<file path="config.mk">
export PLATFORM = asap7
export DESIGN_NAME = axi_wr_arbiter_flat
export DESIGN_NICKNAME = d
export VERILOG_FILES = /design/src/rtl/axi_wr_arbiter_if.sv /design/src/rtl/axi_wr_arbiter.sv /design/src/flat_wrapper.sv
export VERILOG_INCLUDE_DIRS = /design/src /design/src/rtl
export SDC_FILE = /design/constraint.sdc
export NUM_CORES = 1
export LEC_CHECK = 0
export BUFFER_PORTS_ARGS = -buffer_cell BUFx3_ASAP7_75t_R
export CAP_MARGIN = 10
export CORE_MARGIN = 1
export CORE_UTILIZATION = 46
export CORNER = BC
export CTS_BUF_LIST = BUFx2_ASAP7_75t_R BUFx4_ASAP7_75t_R BUFx8_ASAP7_75t_R
export DETAILED_ROUTE_END_ITERATION = 8
export PLACE_DENSITY = 0.95
export RECOVER_POWER = 25
export SLEW_MARGIN = 20
export SYNTH_ARGS = -nofsm -noshare
export SYNTH_HDL_FRONTEND = slang
export SYNTH_SLANG_ARGS = --single-unit
</file>
<file path="constraint.sdc">
# times in ps, capacitances in fF
create_clock -name aclk -period 230 [get_ports aclk]
set_input_delay 23 -clock aclk [delete_from_list [all_inputs] [get_ports aclk]]
set_output_delay 23 -clock aclk [all_outputs]
set_load 2 [all_outputs]
</file>
<file path="src/rtl/define.sv">
// Shared width definitions for the AXI write-port arbiter.
`ifndef AXI_WR_ARBITER_DEFINE_SV
`define AXI_WR_ARBITER_DEFINE_SV
`define ADDR_BITS 32
`define LEN_BITS  8
`define SIZE_BITS 3
`define DATA_BITS 32
`endif

</file>
<file path="src/rtl/axi_wr_arbiter_if.sv">
// Bundle of requester-side and shared AXI write-port signals around the arbiter.
`include "define.sv"

interface axi_wr_arbiter_if #(
    parameter int NREQ      = 2,
    parameter int ADDR_BITS = `ADDR_BITS,
    parameter int LEN_BITS  = `LEN_BITS,
    parameter int SIZE_BITS = `SIZE_BITS,
    parameter int DATA_BITS = `DATA_BITS
);
    localparam int AWI = ADDR_BITS + LEN_BITS + SIZE_BITS + 2;
    localparam int GW  = $clog2(NREQ);

    logic [NREQ-1:0]             req_aw_valid;
    logic [NREQ-1:0]             req_aw_ready;
    logic [NREQ*AWI-1:0]         req_aw_info;
    logic [NREQ-1:0]             req_w_valid;
    logic [NREQ-1:0]             req_w_ready;
    logic [NREQ*DATA_BITS-1:0]   req_w_data;
    logic [NREQ*DATA_BITS/8-1:0] req_w_strb;
    logic [NREQ-1:0]             req_w_last;
    logic [NREQ-1:0]             req_b_valid;
    logic [NREQ-1:0]             req_b_ready;
    logic [1:0]                  req_b_resp;

    logic                        aw_valid;
    logic                        aw_ready;
    logic [ADDR_BITS-1:0]        aw_addr;
    logic [LEN_BITS-1:0]         aw_len;
    logic [SIZE_BITS-1:0]        aw_size;
    logic [1:0]                  aw_burst;
    logic                        w_valid;
    logic                        w_ready;
    logic [DATA_BITS-1:0]        w_data;
    logic [DATA_BITS/8-1:0]      w_strb;
    logic                        w_last;
    logic                        b_valid;
    logic                        b_ready;
    logic [1:0]                  b_resp;

    logic [GW-1:0]               grant_id;
    logic                        busy;

    modport master (
        input  req_aw_valid, req_aw_info, req_w_valid, req_w_data, req_w_strb,
               req_w_last, req_b_ready, aw_ready, w_ready, b_valid, b_resp,
        output req_aw_ready, req_w_ready, req_b_valid, req_b_resp,
               aw_valid, aw_addr, aw_len, aw_size, aw_burst,
               w_valid, w_data, w_strb, w_last, b_ready, grant_id, busy
    );

    modport slave (
        output req_aw_valid, req_aw_info, req_w_valid, req_w_data, req_w_strb,
               req_w_last, req_b_ready, aw_ready, w_ready, b_valid, b_resp,
        input  req_aw_ready, req_w_ready, req_b_valid, req_b_resp,
               aw_valid, aw_addr, aw_len, aw_size, aw_burst,
               w_valid, w_data, w_strb, w_last, b_ready, grant_id, busy
    );
endinterface

</file>
<file path="src/rtl/axi_wr_arbiter.sv">
// Round-robin arbiter sharing one AXI write port among NREQ requesters,
// one transaction (AW, W burst, B) outstanding at a time.
`include "define.sv"

module axi_wr_arbiter #(
    parameter int NREQ = 2
) (
    input logic               aclk,
    input logic               areset,
    axi_wr_arbiter_if.master  bus
);
    localparam int ADDR_BITS = `ADDR_BITS;
    localparam int LEN_BITS  = `LEN_BITS;
    localparam int SIZE_BITS = `SIZE_BITS;
    localparam int DATA_BITS = `DATA_BITS;
    localparam int STRB_BITS = DATA_BITS / 8;
    localparam int AWI       = ADDR_BITS + LEN_BITS + SIZE_BITS + 2;
    localparam int GW        = $clog2(NREQ);

    localparam logic [1:0] ST_IDLE = 2'd0;
    localparam logic [1:0] ST_ADDR = 2'd1;
    localparam logic [1:0] ST_DATA = 2'd2;
    localparam logic [1:0] ST_RESP = 2'd3;

    logic [1:0]           state_q, state_d;
    logic [GW-1:0]        last_grant_q, last_grant_d;
    logic [GW-1:0]        grant_q, grant_d;
    logic [ADDR_BITS-1:0] aw_addr_q, aw_addr_d;
    logic [LEN_BITS-1:0]  aw_len_q, aw_len_d;
    logic [SIZE_BITS-1:0] aw_size_q, aw_size_d;
    logic [1:0]           aw_burst_q, aw_burst_d;

    logic                 any_req;
    logic [GW-1:0]        winner;
    logic [GW-1:0]        cand;
    logic [AWI-1:0]       win_info;

    // Search upward from the requester after last_grant, wrapping to 0.
    always_comb begin
        any_req = 1'b0;
        winner  = '0;
        cand    = '0;
        for (int k = 1; k <= NREQ; k++) begin
            cand = GW'((int'(last_grant_q) + k) % NREQ);
            if (!any_req && bus.req_aw_valid[cand]) begin
                any_req = 1'b1;
                winner  = cand;
            end
        end
    end

    assign win_info = bus.req_aw_info[int'(winner)*AWI +: AWI];

    // NOTE: every signal written here gets a default first, so no path
    // through the case statement can leave a latch behind.
    always_comb begin
        state_d      = state_q;
        last_grant_d = last_grant_q;
        grant_d      = grant_q;
        aw_addr_d    = aw_addr_q;
        aw_len_d     = aw_len_q;
        aw_size_d    = aw_size_q;
        aw_burst_d   = aw_burst_q;
        case (state_q)
            ST_IDLE: if (any_req) begin
                state_d = ST_ADDR;
                grant_d = winner;
                {aw_addr_d, aw_len_d, aw_size_d, aw_burst_d} = win_info;
            end
            ST_ADDR: if (bus.aw_ready) state_d = ST_DATA;
            ST_DATA: if (bus.req_w_valid[grant_q] && bus.w_ready && bus.req_w_last[grant_q])
                state_d = ST_RESP;
            ST_RESP: if (bus.b_valid && bus.req_b_ready[grant_q]) begin
                state_d      = ST_IDLE;
                last_grant_d = grant_q;
            end
            default: state_d = ST_IDLE;
        endcase
    end

    // NOTE: registers update with non-blocking assignments so every flop
    // samples the pre-edge value of every other flop.
    always_ff @(posedge aclk or posedge areset) begin
        if (areset) begin
            state_q      <= ST_IDLE;
            last_grant_q <= GW'(NREQ - 1);
            grant_q      <= '0;
            aw_addr_q    <= '0;
            aw_len_q     <= '0;
            aw_size_q    <= '0;
            aw_burst_q   <= '0;
        end else begin
            state_q      <= state_d;
            last_grant_q <= last_grant_d;
            grant_q      <= grant_d;
            aw_addr_q    <= aw_addr_d;
            aw_len_q     <= aw_len_d;
            aw_size_q    <= aw_size_d;
            aw_burst_q   <= aw_burst_d;
        end
    end

    // No accept pulse while reset is held: the grant could not be registered.
    always_comb begin
        bus.req_aw_ready = '0;
        bus.req_w_ready  = '0;
        bus.req_b_valid  = '0;
        bus.w_valid      = 1'b0;
        bus.b_ready      = 1'b0;
        if (state_q == ST_IDLE && any_req && !areset) bus.req_aw_ready[winner] = 1'b1;
        if (state_q == ST_DATA) begin
            bus.w_valid              = bus.req_w_valid[grant_q];
            bus.req_w_ready[grant_q] = bus.w_ready;
        end
        if (state_q == ST_RESP) begin
            bus.req_b_valid[grant_q] = bus.b_valid;
            bus.b_ready              = bus.req_b_ready[grant_q];
        end
    end

    assign bus.aw_valid   = (state_q == ST_ADDR);
    assign bus.aw_addr    = aw_addr_q;
    assign bus.aw_len     = aw_len_q;
    assign bus.aw_size    = aw_size_q;
    assign bus.aw_burst   = aw_burst_q;
    assign bus.w_data     = bus.req_w_data[int'(grant_q)*DATA_BITS +: DATA_BITS];
    assign bus.w_strb     = bus.req_w_strb[int'(grant_q)*STRB_BITS +: STRB_BITS];
    assign bus.w_last     = bus.req_w_last[grant_q];
    assign bus.req_b_resp = bus.b_resp;
    assign bus.grant_id   = grant_q;
    assign bus.busy       = (state_q != ST_IDLE);
endmodule

</file>
<file path="src/flat_wrapper.sv">
// flat-port wrapper written by rule: the top's interface ports become plain ports
module axi_wr_arbiter_flat 
#(
    parameter int NREQ = 2
)
  (aclk, areset, bus_req_aw_valid, bus_req_aw_info, bus_req_w_valid, bus_req_w_data, bus_req_w_strb, bus_req_w_last, bus_req_b_ready, bus_aw_ready, bus_w_ready, bus_b_valid, bus_b_resp, bus_req_aw_ready, bus_req_w_ready, bus_req_b_valid, bus_req_b_resp, bus_aw_valid, bus_aw_addr, bus_aw_len, bus_aw_size, bus_aw_burst, bus_w_valid, bus_w_data, bus_w_strb, bus_w_last, bus_b_ready, bus_grant_id, bus_busy);
  axi_wr_arbiter_if #(.NREQ(NREQ)) bus_i ();
  input logic aclk;
  input logic areset;
  input wire logic [$bits(bus_i.req_aw_valid)-1:0] bus_req_aw_valid;
  input wire logic [$bits(bus_i.req_aw_info)-1:0] bus_req_aw_info;
  input wire logic [$bits(bus_i.req_w_valid)-1:0] bus_req_w_valid;
  input wire logic [$bits(bus_i.req_w_data)-1:0] bus_req_w_data;
  input wire logic [$bits(bus_i.req_w_strb)-1:0] bus_req_w_strb;
  input wire logic [$bits(bus_i.req_w_last)-1:0] bus_req_w_last;
  input wire logic [$bits(bus_i.req_b_ready)-1:0] bus_req_b_ready;
  input wire logic [$bits(bus_i.aw_ready)-1:0] bus_aw_ready;
  input wire logic [$bits(bus_i.w_ready)-1:0] bus_w_ready;
  input wire logic [$bits(bus_i.b_valid)-1:0] bus_b_valid;
  input wire logic [$bits(bus_i.b_resp)-1:0] bus_b_resp;
  output wire logic [$bits(bus_i.req_aw_ready)-1:0] bus_req_aw_ready;
  output wire logic [$bits(bus_i.req_w_ready)-1:0] bus_req_w_ready;
  output wire logic [$bits(bus_i.req_b_valid)-1:0] bus_req_b_valid;
  output wire logic [$bits(bus_i.req_b_resp)-1:0] bus_req_b_resp;
  output wire logic [$bits(bus_i.aw_valid)-1:0] bus_aw_valid;
  output wire logic [$bits(bus_i.aw_addr)-1:0] bus_aw_addr;
  output wire logic [$bits(bus_i.aw_len)-1:0] bus_aw_len;
  output wire logic [$bits(bus_i.aw_size)-1:0] bus_aw_size;
  output wire logic [$bits(bus_i.aw_burst)-1:0] bus_aw_burst;
  output wire logic [$bits(bus_i.w_valid)-1:0] bus_w_valid;
  output wire logic [$bits(bus_i.w_data)-1:0] bus_w_data;
  output wire logic [$bits(bus_i.w_strb)-1:0] bus_w_strb;
  output wire logic [$bits(bus_i.w_last)-1:0] bus_w_last;
  output wire logic [$bits(bus_i.b_ready)-1:0] bus_b_ready;
  output wire logic [$bits(bus_i.grant_id)-1:0] bus_grant_id;
  output wire logic [$bits(bus_i.busy)-1:0] bus_busy;
  assign bus_i.req_aw_valid = bus_req_aw_valid;
  assign bus_i.req_aw_info = bus_req_aw_info;
  assign bus_i.req_w_valid = bus_req_w_valid;
  assign bus_i.req_w_data = bus_req_w_data;
  assign bus_i.req_w_strb = bus_req_w_strb;
  assign bus_i.req_w_last = bus_req_w_last;
  assign bus_i.req_b_ready = bus_req_b_ready;
  assign bus_i.aw_ready = bus_aw_ready;
  assign bus_i.w_ready = bus_w_ready;
  assign bus_i.b_valid = bus_b_valid;
  assign bus_i.b_resp = bus_b_resp;
  assign bus_req_aw_ready = bus_i.req_aw_ready;
  assign bus_req_w_ready = bus_i.req_w_ready;
  assign bus_req_b_valid = bus_i.req_b_valid;
  assign bus_req_b_resp = bus_i.req_b_resp;
  assign bus_aw_valid = bus_i.aw_valid;
  assign bus_aw_addr = bus_i.aw_addr;
  assign bus_aw_len = bus_i.aw_len;
  assign bus_aw_size = bus_i.aw_size;
  assign bus_aw_burst = bus_i.aw_burst;
  assign bus_w_valid = bus_i.w_valid;
  assign bus_w_data = bus_i.w_data;
  assign bus_w_strb = bus_i.w_strb;
  assign bus_w_last = bus_i.w_last;
  assign bus_b_ready = bus_i.b_ready;
  assign bus_grant_id = bus_i.grant_id;
  assign bus_busy = bus_i.busy;
  axi_wr_arbiter #(.NREQ(NREQ)) u_core (.aclk(aclk), .areset(areset), .bus(bus_i));
endmodule
</file>
<file path="asap7_excerpts/config.mk">
# Some lines of asap7/config.mk
# The design's config.mk overrides what is set with ?=.
export DONT_USE_CELLS          = *x1p*_ASAP7* *xp*_ASAP7*
export DONT_USE_CELLS          += SDF* ICG*
export MIN_ROUTING_LAYER       ?= M2
export MIN_CLK_ROUTING_LAYER   ?= M4
export MAX_ROUTING_LAYER       ?= M7
</file>
<file path="asap7_excerpts/tech.lef">
# Some lines of asap7/lef/asap7_tech_1x_201209.lef
LAYER M2
  TYPE ROUTING ;
  DIRECTION HORIZONTAL ;
  WIDTH 0.018 ;
  PITCH 0.045 0.036 ;
END M2
LAYER M3
  TYPE ROUTING ;
  DIRECTION VERTICAL ;
  PITCH 0.036 ;
  WIDTH 0.018 ;
END M3
LAYER M4
  TYPE ROUTING ;
  DIRECTION HORIZONTAL ;
  PITCH 0.048 ;
  WIDTH 0.024 ;
END M4
LAYER M5
  TYPE ROUTING ;
  DIRECTION VERTICAL ;
  PITCH 0.048 ;
  WIDTH 0.024 ;
END M5
LAYER M6
  TYPE ROUTING ;
  DIRECTION HORIZONTAL ;
  PITCH 0.064 ;
  WIDTH 0.032 ;
END M6
LAYER M7
  TYPE ROUTING ;
  DIRECTION VERTICAL ;
  PITCH 0.064 ;
  WIDTH 0.032 ;
  TYPE ROUTING ;
  DIRECTION VERTICAL ;
END M7
# Some lines of asap7/lef/asap7sc7p5t_28_R_1x_220121a.lef
SITE asap7sc7p5t
  CLASS CORE ;
  SIZE 0.054 BY 0.270 ;
END asap7sc7p5t
</file>
<file path="asap7_excerpts/setRC.tcl">
# Some lines of asap7/setRC.tcl
# Resistance in kohm and capacitance in fF, per um of wire. Final timing uses extracted values instead.
set_layer_rc -layer M2 -resistance 4.62311E-02 -capacitance 1.84542E-01
set_layer_rc -layer M3 -resistance 3.63251E-02 -capacitance 1.53955E-01
set_layer_rc -layer M4 -resistance 2.03083E-02 -capacitance 1.89434E-01
set_layer_rc -layer M5 -resistance 1.93005E-02 -capacitance 1.71593E-01
set_layer_rc -layer M6 -resistance 1.18619E-02 -capacitance 1.76146E-01
set_layer_rc -layer M7 -resistance 1.25311E-02 -capacitance 1.47030E-01
set_wire_rc -signal -resistance 3.23151E-02 -capacitance 1.73323E-01
set_wire_rc -clock -resistance 5.13971E-02 -capacitance 1.44549E-01
</file>
<file path="asap7_excerpts/cells.lib">
/* Parts of the Liberty data used for synthesis and timing (excerpt, values as in the source). It
   holds, for a selection of cell families, the type with the most total area after synthesis of run
   1. Some cells of the worst setup path after synthesis of run 1 are included. Delay tables are
   given for some arcs of that path, cut to the rows and columns near its slews and loads. The other
   tables are samples, cut to their first index points. All files have the units and conditions of
   the first. Other cells, attributes and tables are omitted. */
/* asap7/lib/NLDM/asap7sc7p5t_AO_RVT_FF_nldm_211120.lib.gz */
library (asap7sc7p5t_AO_RVT_FF_nldm_211120) {
  delay_model : table_lookup;
  capacitive_load_unit (1,ff);
  leakage_power_unit : "1pW";
  time_unit : "1ps";
  voltage_unit : "1V";
  nom_temperature : 0;
  nom_voltage : 0.77;
  operating_conditions (PVT_0P77V_0C) {
    process : 1;
    temperature : 0;
    voltage : 0.77;
  }
  power_lut_template (power_template_7x7_x1) {
    variable_1 : input_transition_time;
    variable_2 : total_output_net_capacitance;
  }
  cell (AO211x2_ASAP7_75t_R) {
    area : 0.23328;
    leakage_power () {
      value : 124.736;
    }
    pin (Y) {
      direction : output;
      function : "(A1 * A2) + (B) + (C)";
      internal_power () {
        related_pin : "C";
        when : "(!A1 * !A2 * !B)";
        rise_power (power_template_7x7_x1) {
          index_1 ("5, 10, 20");
          index_2 ("1.44, 2.88, 5.76");
          values ( \
            "0.190729, 0.200096, 0.211652", \
            "0.179687, 0.188369, 0.199908", \
            "0.16974, 0.175412, 0.184126" \
          );
        }
      }
    }
    pin (A1) {
      direction : input;
      capacitance : 0.99904;
      rise_capacitance : 0.983469;
      fall_capacitance : 0.99904;
    }
    pin (A2) {
      direction : input;
      capacitance : 0.946684;
      rise_capacitance : 0.937693;
      fall_capacitance : 0.946684;
    }
    pin (B) {
      direction : input;
      capacitance : 0.903784;
      rise_capacitance : 0.888468;
      fall_capacitance : 0.903784;
    }
    pin (C) {
      direction : input;
      capacitance : 0.944065;
      rise_capacitance : 0.944065;
      fall_capacitance : 0.942056;
    }
  }
}
/* asap7/lib/NLDM/asap7sc7p5t_INVBUF_RVT_FF_nldm_220122.lib.gz */
library (asap7sc7p5t_INVBUF_RVT_FF_nldm_211120) {
  lu_table_template (delay_template_7x7_x1) {
    variable_1 : input_net_transition;
    variable_2 : total_output_net_capacitance;
  }
  cell (INVx1_ASAP7_75t_R) {
    area : 0.04374;
    pin (Y) {
      direction : output;
      function : "!A";
      timing () {
        related_pin : "A";
        timing_sense : negative_unate;
        timing_type : combinational;
        cell_rise (delay_template_7x7_x1) {
          index_1 ("5, 10");
          index_2 ("11.52, 23.04, 46.08");
          values ( \
            "33.611, 63.8098, 124.057", \
            "35.2695, 65.3812, 125.717" \
          );
        }
      }
    }
    pin (A) {
      direction : input;
      capacitance : 0.683716;
      rise_capacitance : 0.683678;
      fall_capacitance : 0.683716;
    }
  }
}
/* asap7/lib/NLDM/asap7sc7p5t_OA_RVT_FF_nldm_211120.lib.gz */
library (asap7sc7p5t_OA_RVT_FF_nldm_211120) {
  cell (OA211x2_ASAP7_75t_R) {
    area : 0.11664;
    leakage_power () {
      value : 109.87;
    }
    pin (Y) {
      direction : output;
      function : "(A1 * B * C) + (A2 * B * C)";
    }
    pin (A1) {
      direction : input;
      capacitance : 0.541166;
      rise_capacitance : 0.536639;
      fall_capacitance : 0.541166;
    }
    pin (A2) {
      direction : input;
      capacitance : 0.570419;
      rise_capacitance : 0.570067;
      fall_capacitance : 0.570419;
    }
    pin (B) {
      direction : input;
      capacitance : 0.437017;
      rise_capacitance : 0.437017;
      fall_capacitance : 0.430291;
    }
    pin (C) {
      direction : input;
      capacitance : 0.447261;
      rise_capacitance : 0.447261;
      fall_capacitance : 0.439142;
    }
  }
}
/* asap7/lib/NLDM/asap7sc7p5t_SIMPLE_RVT_FF_nldm_211120.lib.gz */
library (asap7sc7p5t_SIMPLE_RVT_FF_nldm_250407) {
  lu_table_template (delay_template_7x7) {
    variable_1 : input_net_transition;
    variable_2 : total_output_net_capacitance;
  }
  cell (AND3x1_ASAP7_75t_R) {
    area : 0.08748;
    pin (Y) {
      direction : output;
      function : "(A * B * C)";
      timing () {
        related_pin : "A";
        timing_sense : positive_unate;
        timing_type : combinational;
        cell_rise (delay_template_7x7) {
          index_1 ("80, 160, 320");
          index_2 ("1.44, 2.88");
          values ( \
            "30.7526, 35.2763", \
            "37.6854, 42.2992", \
            "47.5245, 52.4611" \
          );
        }
      }
    }
    pin (A) {
      direction : input;
      capacitance : 0.653322;
      rise_capacitance : 0.652422;
      fall_capacitance : 0.653322;
    }
    pin (B) {
      direction : input;
      capacitance : 0.612447;
      rise_capacitance : 0.612447;
      fall_capacitance : 0.601276;
    }
    pin (C) {
      direction : input;
      capacitance : 0.645417;
      rise_capacitance : 0.645417;
      fall_capacitance : 0.633478;
    }
  }
}
/* asap7/lib/NLDM/asap7sc7p5t_SEQ_RVT_FF_nldm_220123.lib */
library (asap7sc7p5t_SEQ_RVT_FF_nldm_220123) {
  power_lut_template (passive_power_template_7x1) {
    variable_1 : input_transition_time;
  }
  cell (DFFASRHQNx1_ASAP7_75t_R) {
    area : 0.37908;
    leakage_power () {
      value : 190.671;
    }
    pin (QN) {
      direction : output;
      function : "IQN";
    }
    pin (CLK) {
      direction : input;
      capacitance : 0.503152;
      rise_capacitance : 0.503152;
      fall_capacitance : 0.502958;
      internal_power () {
        when : "(!D * !RESETN * !SETN * !QN)";
        rise_power (passive_power_template_7x1) {
          index_1 ("5, 10");
          values ( \
            "0.3345, 0.32966" \
          );
        }
      }
    }
    pin (D) {
      direction : input;
      capacitance : 0.623429;
      rise_capacitance : 0.623429;
      fall_capacitance : 0.620511;
    }
    pin (RESETN) {
      direction : input;
      capacitance : 0.802909;
      rise_capacitance : 0.802909;
      fall_capacitance : 0.800303;
    }
    pin (SETN) {
      direction : input;
      capacitance : 1.16446;
      rise_capacitance : 1.16211;
      fall_capacitance : 1.16446;
    }
    ff (IQN,IQNN) {
      clear : "!SETN";
      clocked_on : "CLK";
      next_state : "!D";
      preset : "!RESETN";
    }
  }
}
</file>
Yosys cells after proc, flatten, opt, wreduce, memory -nomap -nowiden
Cells that the tools add are included.
{ "totals": {"regBits": 49, "in_bits": 177, "out_inout_bits": 95} }
{ "op_classes": {"mul": 1, "n_lt_le_gt_ge": 6, "n_mux": 28, "eq_ne": 7, "shifts": 3, "reduce_logical": 15, "n_bitwise": 2, "add_sub_neg": 2} }
{ "ops": {"columns": ["op", "n"], "rows": [
  ["$shiftx A90 B32 Y45", 1],
  ["$shiftx A64 B7 Y32", 1],
  ["$mux W1", 18],
  ["$mux W2", 7],
  ["$logic_and A1 B1 Y1", 8],
  ["$lt A1 B2 Y1 const B", 4],
  ["$pmux W2 S4", 1],
  ["$shiftx A8 B4 Y4", 1],
  ["$mul A1 B6 Y7 const B", 1],
  ["$ne A2 B1 Y1 const B", 3],
  ["$and A2 B2 Y2", 2],
  ["$eq A2 B2 Y1 const B", 2],
  ["$reduce_and A2 Y1", 2],
  ["$reduce_and A4 Y1", 1],
  ["$add A1 B1 Y1 const B", 2],
  ["$demux W1 S1", 2],
  ["$eq A2 B1 Y1 const B", 1],
  ["$ge A1 B1 Y1 const B", 2],
  ["$logic_not A1 Y1", 2],
  ["$logic_not A2 Y1", 1],
  ["$ne A2 B2 Y1 const B", 1],
  ["$reduce_bool A2 Y1", 1]
]} }

Depth between registers and ports, before layout
Gate-level depths: netlist of run 1.
{ "logic_depth": {"ltp_word": 12, "ltp_mapped": 6, "ltp_nobuf": 4} }

Worst setup path after synthesis of run 1
No wires, ideal clock.
{ "synth_timing": {"kind": "input-to-output", "from": "input areset", "to": "output bus_req_aw_ready[0]", "stages": 2, "arrival_time_ps": 174.9, "n_path_buf": 0, "slack_ps": 32.1, "cell_sequence": "INVx1 > AND3x1"} }
{ "synth_via": {"elab_chain_len": 3} }
{ "synth_lines": {"columns": ["element", "line", "text"], "rows": [
  ["from (decl)", "flat_wrapper.sv:9", "input logic areset;"],
  ["$logic_not A1 Y1 (no source line)", null, null],
  ["$logic_and A1 B1 Y1", "axi_wr_arbiter.sv:110", "if (state_q == ST_IDLE && any_req && !areset) bus.req_aw_ready[winner] = 1'b1;"],
  ["$mux W2", "axi_wr_arbiter.sv:110", null],
  ["to (decl)", "flat_wrapper.sv:21", "output wire logic [$bits(bus_i.req_aw_ready)-1:0] bus_req_aw_ready;"]
]} }
Every way passes these cells.

Worst setup path in the final report of run 1
{ "layout_timing": {"from": "register u_core.grant_q (netlist: u_core.bus.grant_id)", "to": "output bus_b_ready"} }
{ "layout_via": {"elab_chain_len": 3} }
{ "layout_lines": {"columns": ["element", "line", "text"], "rows": [
  ["from (decl)", "axi_wr_arbiter.sv:27", "logic [GW-1:0] grant_q, grant_d;"],
  ["from (signal assigned)", "axi_wr_arbiter.sv:95", "grant_q <= grant_d;"],
  ["$mux W1 (not written as such) (2 in series)", "axi_wr_arbiter.sv:117", "bus.b_ready = bus.req_b_ready[grant_q];"],
  ["$mux W1", "axi_wr_arbiter.sv:115", "if (state_q == ST_RESP) begin"],
  ["to (decl)", "flat_wrapper.sv:34", "output wire logic [$bits(bus_i.b_ready)-1:0] bus_b_ready;"]
]} }
Every way passes these cells. The select of a mux whose other input is x is not followed.

Use of the excerpt's cells after synthesis of run 1
{ "synth_cells_by_type": {"columns": ["cell_type", "n", "area_um2"], "rows": [
  ["DFFASRHQNx1", 49, 18.575],
  ["AO211x2", 45, 10.498],
  ["OA211x2", 46, 5.365],
  ["INVx1", 51, 2.231],
  ["AND3x1", 5, 0.437],
  ["types not in the excerpt (20)", 184, 17.059],
  ["all cells", 380, 54.165]
]} }

Slew, load and delay along the worst setup path after synthesis of run 1
No wires, ideal clock.
{ "synth_path_start": {"kind": "input-to-output", "input_arrival_ps": 23.0} }
{ "synth_path_arcs": {"columns": ["cell_type", "pins", "edges", "input_slew_ps", "load_fF", "cell_delay_ps"], "rows": [
  ["INVx1", "A to Y", "fall to rise", 0.0, 40.35, 107.4],
  ["AND3x1", "A to Y", "rise to rise", 239.9, 2.00, 44.5]
]} }
{ "synth_capture": {"arrival_time_ps": 174.9, "t_required_ps": 207.0, "slack_ps": 32.1} }

==> results by group, run 1 <==
Detailed routing
  • M4 routed WL: 347 um
  • Vias: 5134
  • Initial DRC count: 144
  • Length of routed wiring on M2: 512 um
  • Vias/cell: 6.76
  • Top layer used by detailed routing: M5
  • Final wirelength: 1700 um
  • DRC violations left: 0
  • Avg WL per Cell: 2.24 um
  • First drt pass iteration count: 4
  • M3 WL: 752 um
  • Remaining antenna violation count: 0

Setup path
  • Crit-path cells: BUFx5 > AND2x2 > AO21x1 > AND2x2 > BUFx3
  • R2R depth: 5
  • CP max FO: 43
  • Worst EP required: 207 ps
  • Crit path DAT: 199 ps
  • Critical path's top delay family: flip-flops
  • Most used cell, CP: AND2x2
  • CP max stage delay: 46 ps
  • Worst R2R End: u_core.bus.aw_addr[1]$_DFFE_PP0P_
  • Critical setup path kind: reg -> out
  • Crit path capture type: primary output
  • R2R Setup Slk: 40 ps
  • RR Startpoint: u_core.state_q[0]$_DFFE_PP0P_
  • CP Buf/Inv Count: 2
  • CP Launch Type: flop
  • Slowest cell on the critical path: DFFASRHQNx1

Floorplanning
  • Row cnt: 39
  • Starting Density: 47.6%
  • Die span in x: 12.9 um
  • Die Ht: 12.9 um
  • # IOs: 272
  • Total Die Area: 165 sq um
  • Core Region: 114 sq um

STA
  • Period utilization: 96.4%
  • Post-layout min period: 222 ps
  • Final Max Tran Viols: 0
  • Hold Fails Final Rpt: 0
  • Relative slew slack: 49.4%
  • Final setup vio count: 0
  • Max Freq: 4510 MHz
  • WHS: 0.334 ps
  • Setup_tns: 0 ps
  • Max Clock Skew: 2.91 ps
  • Least-Margin Pin Slew: 162 ps
  • Unrepaired setup endpoints after global routing: true

Worst hold path
  • Critical hold path startpoint: bus_req_aw_info[8]
  • WHS Path Cells: 3
  • Worst Hold End: u_core.bus.aw_len[3]$_DFFE_PP0P_
  • HP Class: in -> reg

Clock tree
  • Sink Count: 49
  • Worst-Skew Late Latency: 44 ps
  • CTS tree: done
  • Reg clk slew, reported paths: 23 ps
  • Clk root buf: BUFx4
  • # Post-CTS Setup Buffers: 0
  • Num CTS Buffers: 5
  • Clock buffer depth: 2
  • Htree depth: 2

Outcome
  • Status: complete, no violations

Global routing
  • Global-route wire length before repair: 2570 um
  • GRT Overall Usage: 12.2%
  • Pin count of the biggest net entering global routing: 50
  • Gr ovfl total: 0
  • Vias in the first global route: 5019

Finish
  • Finished Cell Area: 81.0 sq um
  • Layout fillers: 523
  • Diodes inserted: 0
  • Area delta synth->final: 49.5%
  • Share of layout cells above drive strength 1: 69.9%
  • Multi-input gate area: 29.9 sq um
  • Register area: 18.6 sq um
  • Fin nets: 858

Placement
  • Routability Congestion: 0.589
  • Port Buffer Count: 267
  • Area after DPL: 79.6 sq um
  • Detail Placement HPWL: 1380 um

Logic synthesis
  • Sequential share of the synthesized area: 34.3%
  • Cells after Synth: 380
  • Syn avg cell area: 0.143 sq um
  • Seq cells post-synth: 49
  • Syn Std Cell Area: 54.2 sq um
  • Post-synth cell types: 25
  • Synth warn: 1

Flow run
  • Max cap viols: 0

Power
  • PwrDens: 29800 mW/mm^2
  • Maximum vdd drop: 0.0129 V
  • Leak: 0.0461 uW
-- cells in the mapped netlist (all sizes together) --
cell	n	area (sq um)
INV	52	2.30
DFFASRHQN	49	18.6
OA211	46	5.37
OA21	46	4.69
AO211	45	10.5
AND2	44	3.85
AO21	40	3.50
BUF	39	3.44
AND3	5	0.437
AND4	3	0.306
NAND2	2	0.233
AO32	1	0.117
AOI21	1	0.117
NAND3	1	0.160
NOR2	1	0.0875
OAI21	1	0.117
OAI22	1	0.146
OR2	1	0.0875
OR3	1	0.0875
TIEHI	1	0.0437
-- area by class of cell --
| type | count | share of cell area (%) |
|---|---|---|
| multi-input combinational | 239 | 36.9 |
| timing repair buffer | 285 | 30.8 |
| sequential | 49 | 22.9 |
| inverter | 52 | 2.85 |
| tap | 78 | 2.81 |
| tie | 49 | 2.65 |
| clock buffer | 6 | 0.846 |
| clock inverter | 2 | 0.198 |
-- layer usage --
layer  vias to the layer above  GRT usage, %
M1                        1888             -
M2                        2605          24.6
M3                         532          22.8
M4                         109          8.99
M5                           0          3.82
M6                           0             0
M7                           -             0
-- metrics by stage --
step                      util (%)  power (uW)  cells  setup WS [ps]
after floorplan                  -        1680    428           32.1
after detailed placement      70.0        2230    746           43.9
after global routing          71.2        2490    760          -1.30
after CTS                     70.9        2410    755           4.33
after global placement        70.0        2210    746           48.5
final                         71.2        2410    760           8.35
-- worst max-delay path by stage --
stage               cells past startpoint                                end                       startpoint  slack (ps)
global placement                        4  u_core.bus.aw_addr[2]$_DFFE_PP0P_    u_core.state_q[1]$_DFFE_PP0P_          48
detailed placement                      4  u_core.bus.aw_addr[1]$_DFFE_PP0P_    u_core.state_q[1]$_DFFE_PP0P_          44
CTS                                     5                        bus_b_ready  u_core.bus.grant_id$_DFFE_PP0P_           4
floorplan                               2                bus_req_aw_ready[0]                           areset          32
global route                            5                        bus_b_ready  u_core.bus.grant_id$_DFFE_PP0P_          -1
finish                                  5                        bus_b_ready  u_core.bus.grant_id$_DFFE_PP0P_           8
-- worst register-to-register path: cells and delay by family, from the launching register on --
kind | cells | stage delay [ps]
flops | 1 | 57
simple gates | 2 | 48
compound gates | 2 | 43
buf+inv | 1 | 29
-- layout by cell type (no fill, tap or decap), types with 2 or more instances in the layout --
master | netlist | final
BUFx3 | 5 | 274
INVx1 | 51 | 51
DFFASRHQNx1 | 49 | 49
TIEHIx1 | 1 | 49
OA211x2 | 46 | 46
OA21x2 | 46 | 46
AO211x2 | 45 | 45
AND2x2 | 44 | 43
AO21x1 | 40 | 40
BUFx2 | 26 | 8
AND3x1 | 5 | 5
BUFx4 | 0 | 5
AND4x1 | 3 | 3
BUFx6f | 6 | 2
-- power by group --
group	total (uW)	switching, uW	internal (uW)
registers	643	61.7	581
clock network	187	109	77.2
logic	1580	726	856
total	2410	897	1510
-- what timing repair did --
action | CTS | global route
endpoints found under the hold margin | 2 | 5
gates resized for setup | 3 | 1
hold buffers | 1 | 5
endpoints found under the setup margin | 2 | 2
pin swaps | 0 | 0
-- logic make-up after synthesis --
kind of cell	share of synthesized area, %
buffers and inverters	10.6
AOI/OAI and AO/OA	45.3
and+or+nand+nor	9.69
DFF	34.3
other	0.0808
-- registers in the layout, indices dropped and copies added (netlist names) --
register / flops
u_core.bus.aw_addr: 32
u_core.bus.aw_len: 8
u_core.bus.aw_size: 3
u_core.bus.aw_burst: 2
u_core.state_q: 2
u_core.bus.grant_id: 1
u_core.last_grant_q: 1
(Power assumes the default switching activity.)
==> run 2, diff against run 1 <==
--- a/config.mk
+++ b/config.mk
@@ -13,7 +13,7 @@
 export CORNER = BC
 export CTS_BUF_LIST = BUFx2_ASAP7_75t_R BUFx4_ASAP7_75t_R BUFx8_ASAP7_75t_R
 export DETAILED_ROUTE_END_ITERATION = 8
-export PLACE_DENSITY = 0.95
+export PLACE_DENSITY = 0.84
 export RECOVER_POWER = 25
 export SLEW_MARGIN = 20
 export SYNTH_ARGS = -nofsm -noshare
==> run 2 against run 1 <==
Against the previous run: fmax down 3.4%; critical endpoint unchanged; hold slack improved by 0.71 ps; clock skew decreased by 0.31 ps; largest cell class unchanged; global-route usage shrank 0.22 points; count of clock-buffer cells in the layout is the same; sequential power hardly changed.
==> results by group, run 2 (synthesized netlist as in run 1, its figures left out) <==
Worst hold path
  • Critical hold path startpoint: bus_req_aw_info[1]
  • Worst Hold End: u_core.bus.aw_burst[1]$_DFFE_PP0P_
  • WHS Path Cells: 3 (unchanged)
  • HP Class: in -> reg

Clock tree
  • # Post-CTS Setup Buffers: 0 (unchanged)
  • CTS tree: done
  • Sink Count: 49 (unchanged)
  • Num CTS Buffers: 5 (unchanged)
  • Worst-Skew Late Latency: 43 ps (about the same)
  • Reg clk slew, reported paths: 22 ps (about the same)
  • Clk root buf: BUFx4
  • Clock buffer depth: 2 (unchanged)
  • Htree depth: 2 (unchanged)

Finish
  • Share of layout cells above drive strength 1: 70.4% (+0.43 points)
  • Most frequent cells in the layout: 272 x BUFx3, 51 x INVx1, 49 x DFFASRHQNx1, 49 x TIEHIx1
  • Commonest non-fill, non-tap cell in the layout: BUFx3
  • Non-Filler Instances: 770 (+1.3%)
  • Layout fillers: 564 (+7.8%)
  • Max reg flops: 32 (unchanged)
  • Finished Cell Area: 81.8 sq um (+1.0%)
  • Area delta synth->final: 51.0%
  • Diodes inserted: 0 (unchanged)
  • Fin nets: 868 (+1.2%)

Power
  • Seq pwr share: 26.7% (about the same)
  • PwrDens: 29400 mW/mm^2 (-1.3%)
  • Switching share of power: 37.1% (-0.082 points)
  • Int Pwr: 1510 uW (-0.17%)
  • Maximum vdd drop: 0.0138 V (+6.8%)
  • P_sw: 893 uW (-0.52%)
  • Leak: 0.0467 uW (+1.1%)
  • Clock power frac: 7.2% (-0.5 points)
  • Comb power frac: 66.1% (+0.5 points)

STA
  • Period utilization: 99.8% (+3.4 points)
  • Max Clock Skew: 2.60 ps (-0.310 ps)
  • Relative slew slack: 48.2% (-1.3 points)
  • Final Max Tran Viols: 0 (unchanged)
  • WHS: 1.04 ps (+0.710 ps)
  • PnR worst setup slack: 0.569 ps (-7.78 ps)
  • Hold Fails Final Rpt: 0 (unchanged)
  • Final setup vio count: 0 (unchanged)
  • Least-Margin Pin Slew: 166 ps (+4.08 ps)
  • Max Freq: 4360 MHz (-3.4%)
  • Post-layout min period: 229 ps (+7.78 ps)
  • Unrepaired setup endpoints after global routing: false
  • Setup_tns: 0 ps (unchanged)

Floorplanning
  • Die span in x: 12.9 um (unchanged)
  • # IOs: 272 (unchanged)
  • Row cnt: 39 (unchanged)
  • Die Ht: 12.9 um (unchanged)
  • Core Region: 114 sq um (unchanged)
  • Starting Density: 47.6% (unchanged)
  • Total Die Area: 165 sq um (unchanged)

Global routing
  • GRT Overall Usage: 11.9% (-0.22 points)
  • Pin count of the biggest net entering global routing: 50 (unchanged)
  • Global-route wire length before repair: 2520 um (-1.9%)
  • Gr ovfl total: 0 (unchanged)
  • Vias in the first global route: 5021 (+0.040%)

Placement
  • Routability Congestion: 0.592 (+0.39%)
  • Placement Setup Slack: 41.8 ps (-2.05 ps)
  • Area after DPL: 79.7 sq um (about the same)
  • Detail Placement HPWL: 1330 um (-3.3%)
  • Port Buffer Count: 267 (unchanged)
  • Post-Place Cells: 746 (unchanged)

Setup path
  • CP max FO: 43 (unchanged)
  • RR Startpoint: u_core.state_q[0]$_DFFE_PP0P_
  • Crit path DAT: 206 ps (+8 ps)
  • Worst EP required: 207 ps (about the same)
  • R2R depth: 5 (unchanged)
  • Worst R2R End: u_core.bus.aw_len[1]$_DFFE_PP0P_
  • R2R Setup Slk: 34 ps (-5 ps)
  • CP Launch Type: flop
  • Crit path capture type: primary output
  • Critical setup path kind: reg -> out

Detailed routing
  • Vias/cell: 6.56 (-2.9%)
  • DRC violations left: 0 (unchanged)
  • Initial DRC count: 111 (-23%)
  • Avg WL per Cell: 2.17 um (-3.0%)
  • First drt pass iteration count: 4 (unchanged)
  • Remaining antenna violation count: 0 (unchanged)
  • Vias: 5053 (-1.6%)
  • Final wirelength: 1670 um (-1.8%)

Flow run
  • Max cap viols: 0 (unchanged)

Outcome
  • Status: complete, no violations
## run 2: critical path: stages, from the launching register on
cell and delay [ps]:
DFFASRHQNx1 49, BUFx10 24, AND2x2 25, AO21x1 19, AND2x2 17, BUFx3 14
## run 2: final cells by class
class,count,area (sq um),share of cell area [%]
clock buffers,6,0.583,0.713
repair buffers,295,25.9,31.6
clock inverters,2,0.175,0.214
tie cells,49,2.14,2.62
well taps,78,2.27,2.78
inverters,52,2.30,2.82
flip-flops and latches,49,18.6,22.7
multi-input cells,239,29.9,36.5
## run 2: worst max-delay path by stage
| stage | start | to | slack [ps] | cells after the start |
|---|---|---|---|---|
| after floorplan | areset | bus_req_aw_ready[0] | 32 | 2 |
| after global placement | u_core.state_q[0]$_DFFE_PP0P_ | u_core.bus.aw_addr[3]$_DFFE_PP0P_ | 46 | 5 |
| after detailed placement | u_core.state_q[0]$_DFFE_PP0P_ | u_core.bus.aw_addr[26]$_DFFE_PP0P_ | 42 | 5 |
| after CTS | u_core.bus.grant_id$_DFFE_PP0P_ | bus_b_ready | 3 | 5 |
| after global routing | u_core.bus.grant_id$_DFFE_PP0P_ | bus_req_b_valid[1] | 0.6 | 4 |
| final | u_core.bus.grant_id$_DFFE_PP0P_ | bus_b_ready | 0.6 | 5 |
## run 2: metrics by stage
step / power, uW / util, %
floorplan: 1680 / -
global placement: 2210 / 70.1
detailed placement: 2230 / 70.1
CTS: 2400 / 70.9
global route: 2490 / 71.9
finish: 2410 / 71.9
## run 2: per-layer routing
metal | GRT usage [%] | wire length [um] | vias to the layer above
M2 | 23.6 | 505 | 2543
M7 | 0 | 0 | -
M5 | 4.69 | 100 | 2
M6 | 0.0381 | 0 | 0
M3 | 22.6 | 749 | 493
M4 | 8.22 | 313 | 107
M1 | - | - | 1908
## run 2: power by group through the flow
| stage | registers [uW] | clock network [uW] | logic [uW] |
|---|---|---|---|
| finish | 642 | 173 | 1590 |
| floorplan | 646 | 0 | 1030 |
| global placement | 650 | 0 | 1560 |
| detailed placement | 653 | 0 | 1580 |
| global route | 650 | 184 | 1650 |
| CTS | 642 | 175 | 1580 |
## run 2: timing repair
item                                   4_1_cts  5_1_grt
endpoints found under the hold margin        2       15
pin swaps                                    0        0
resized for setup                            3        4
setup endpoints to repair                    2       21
hold buffers                                 1       15
gates cloned                                 0        0
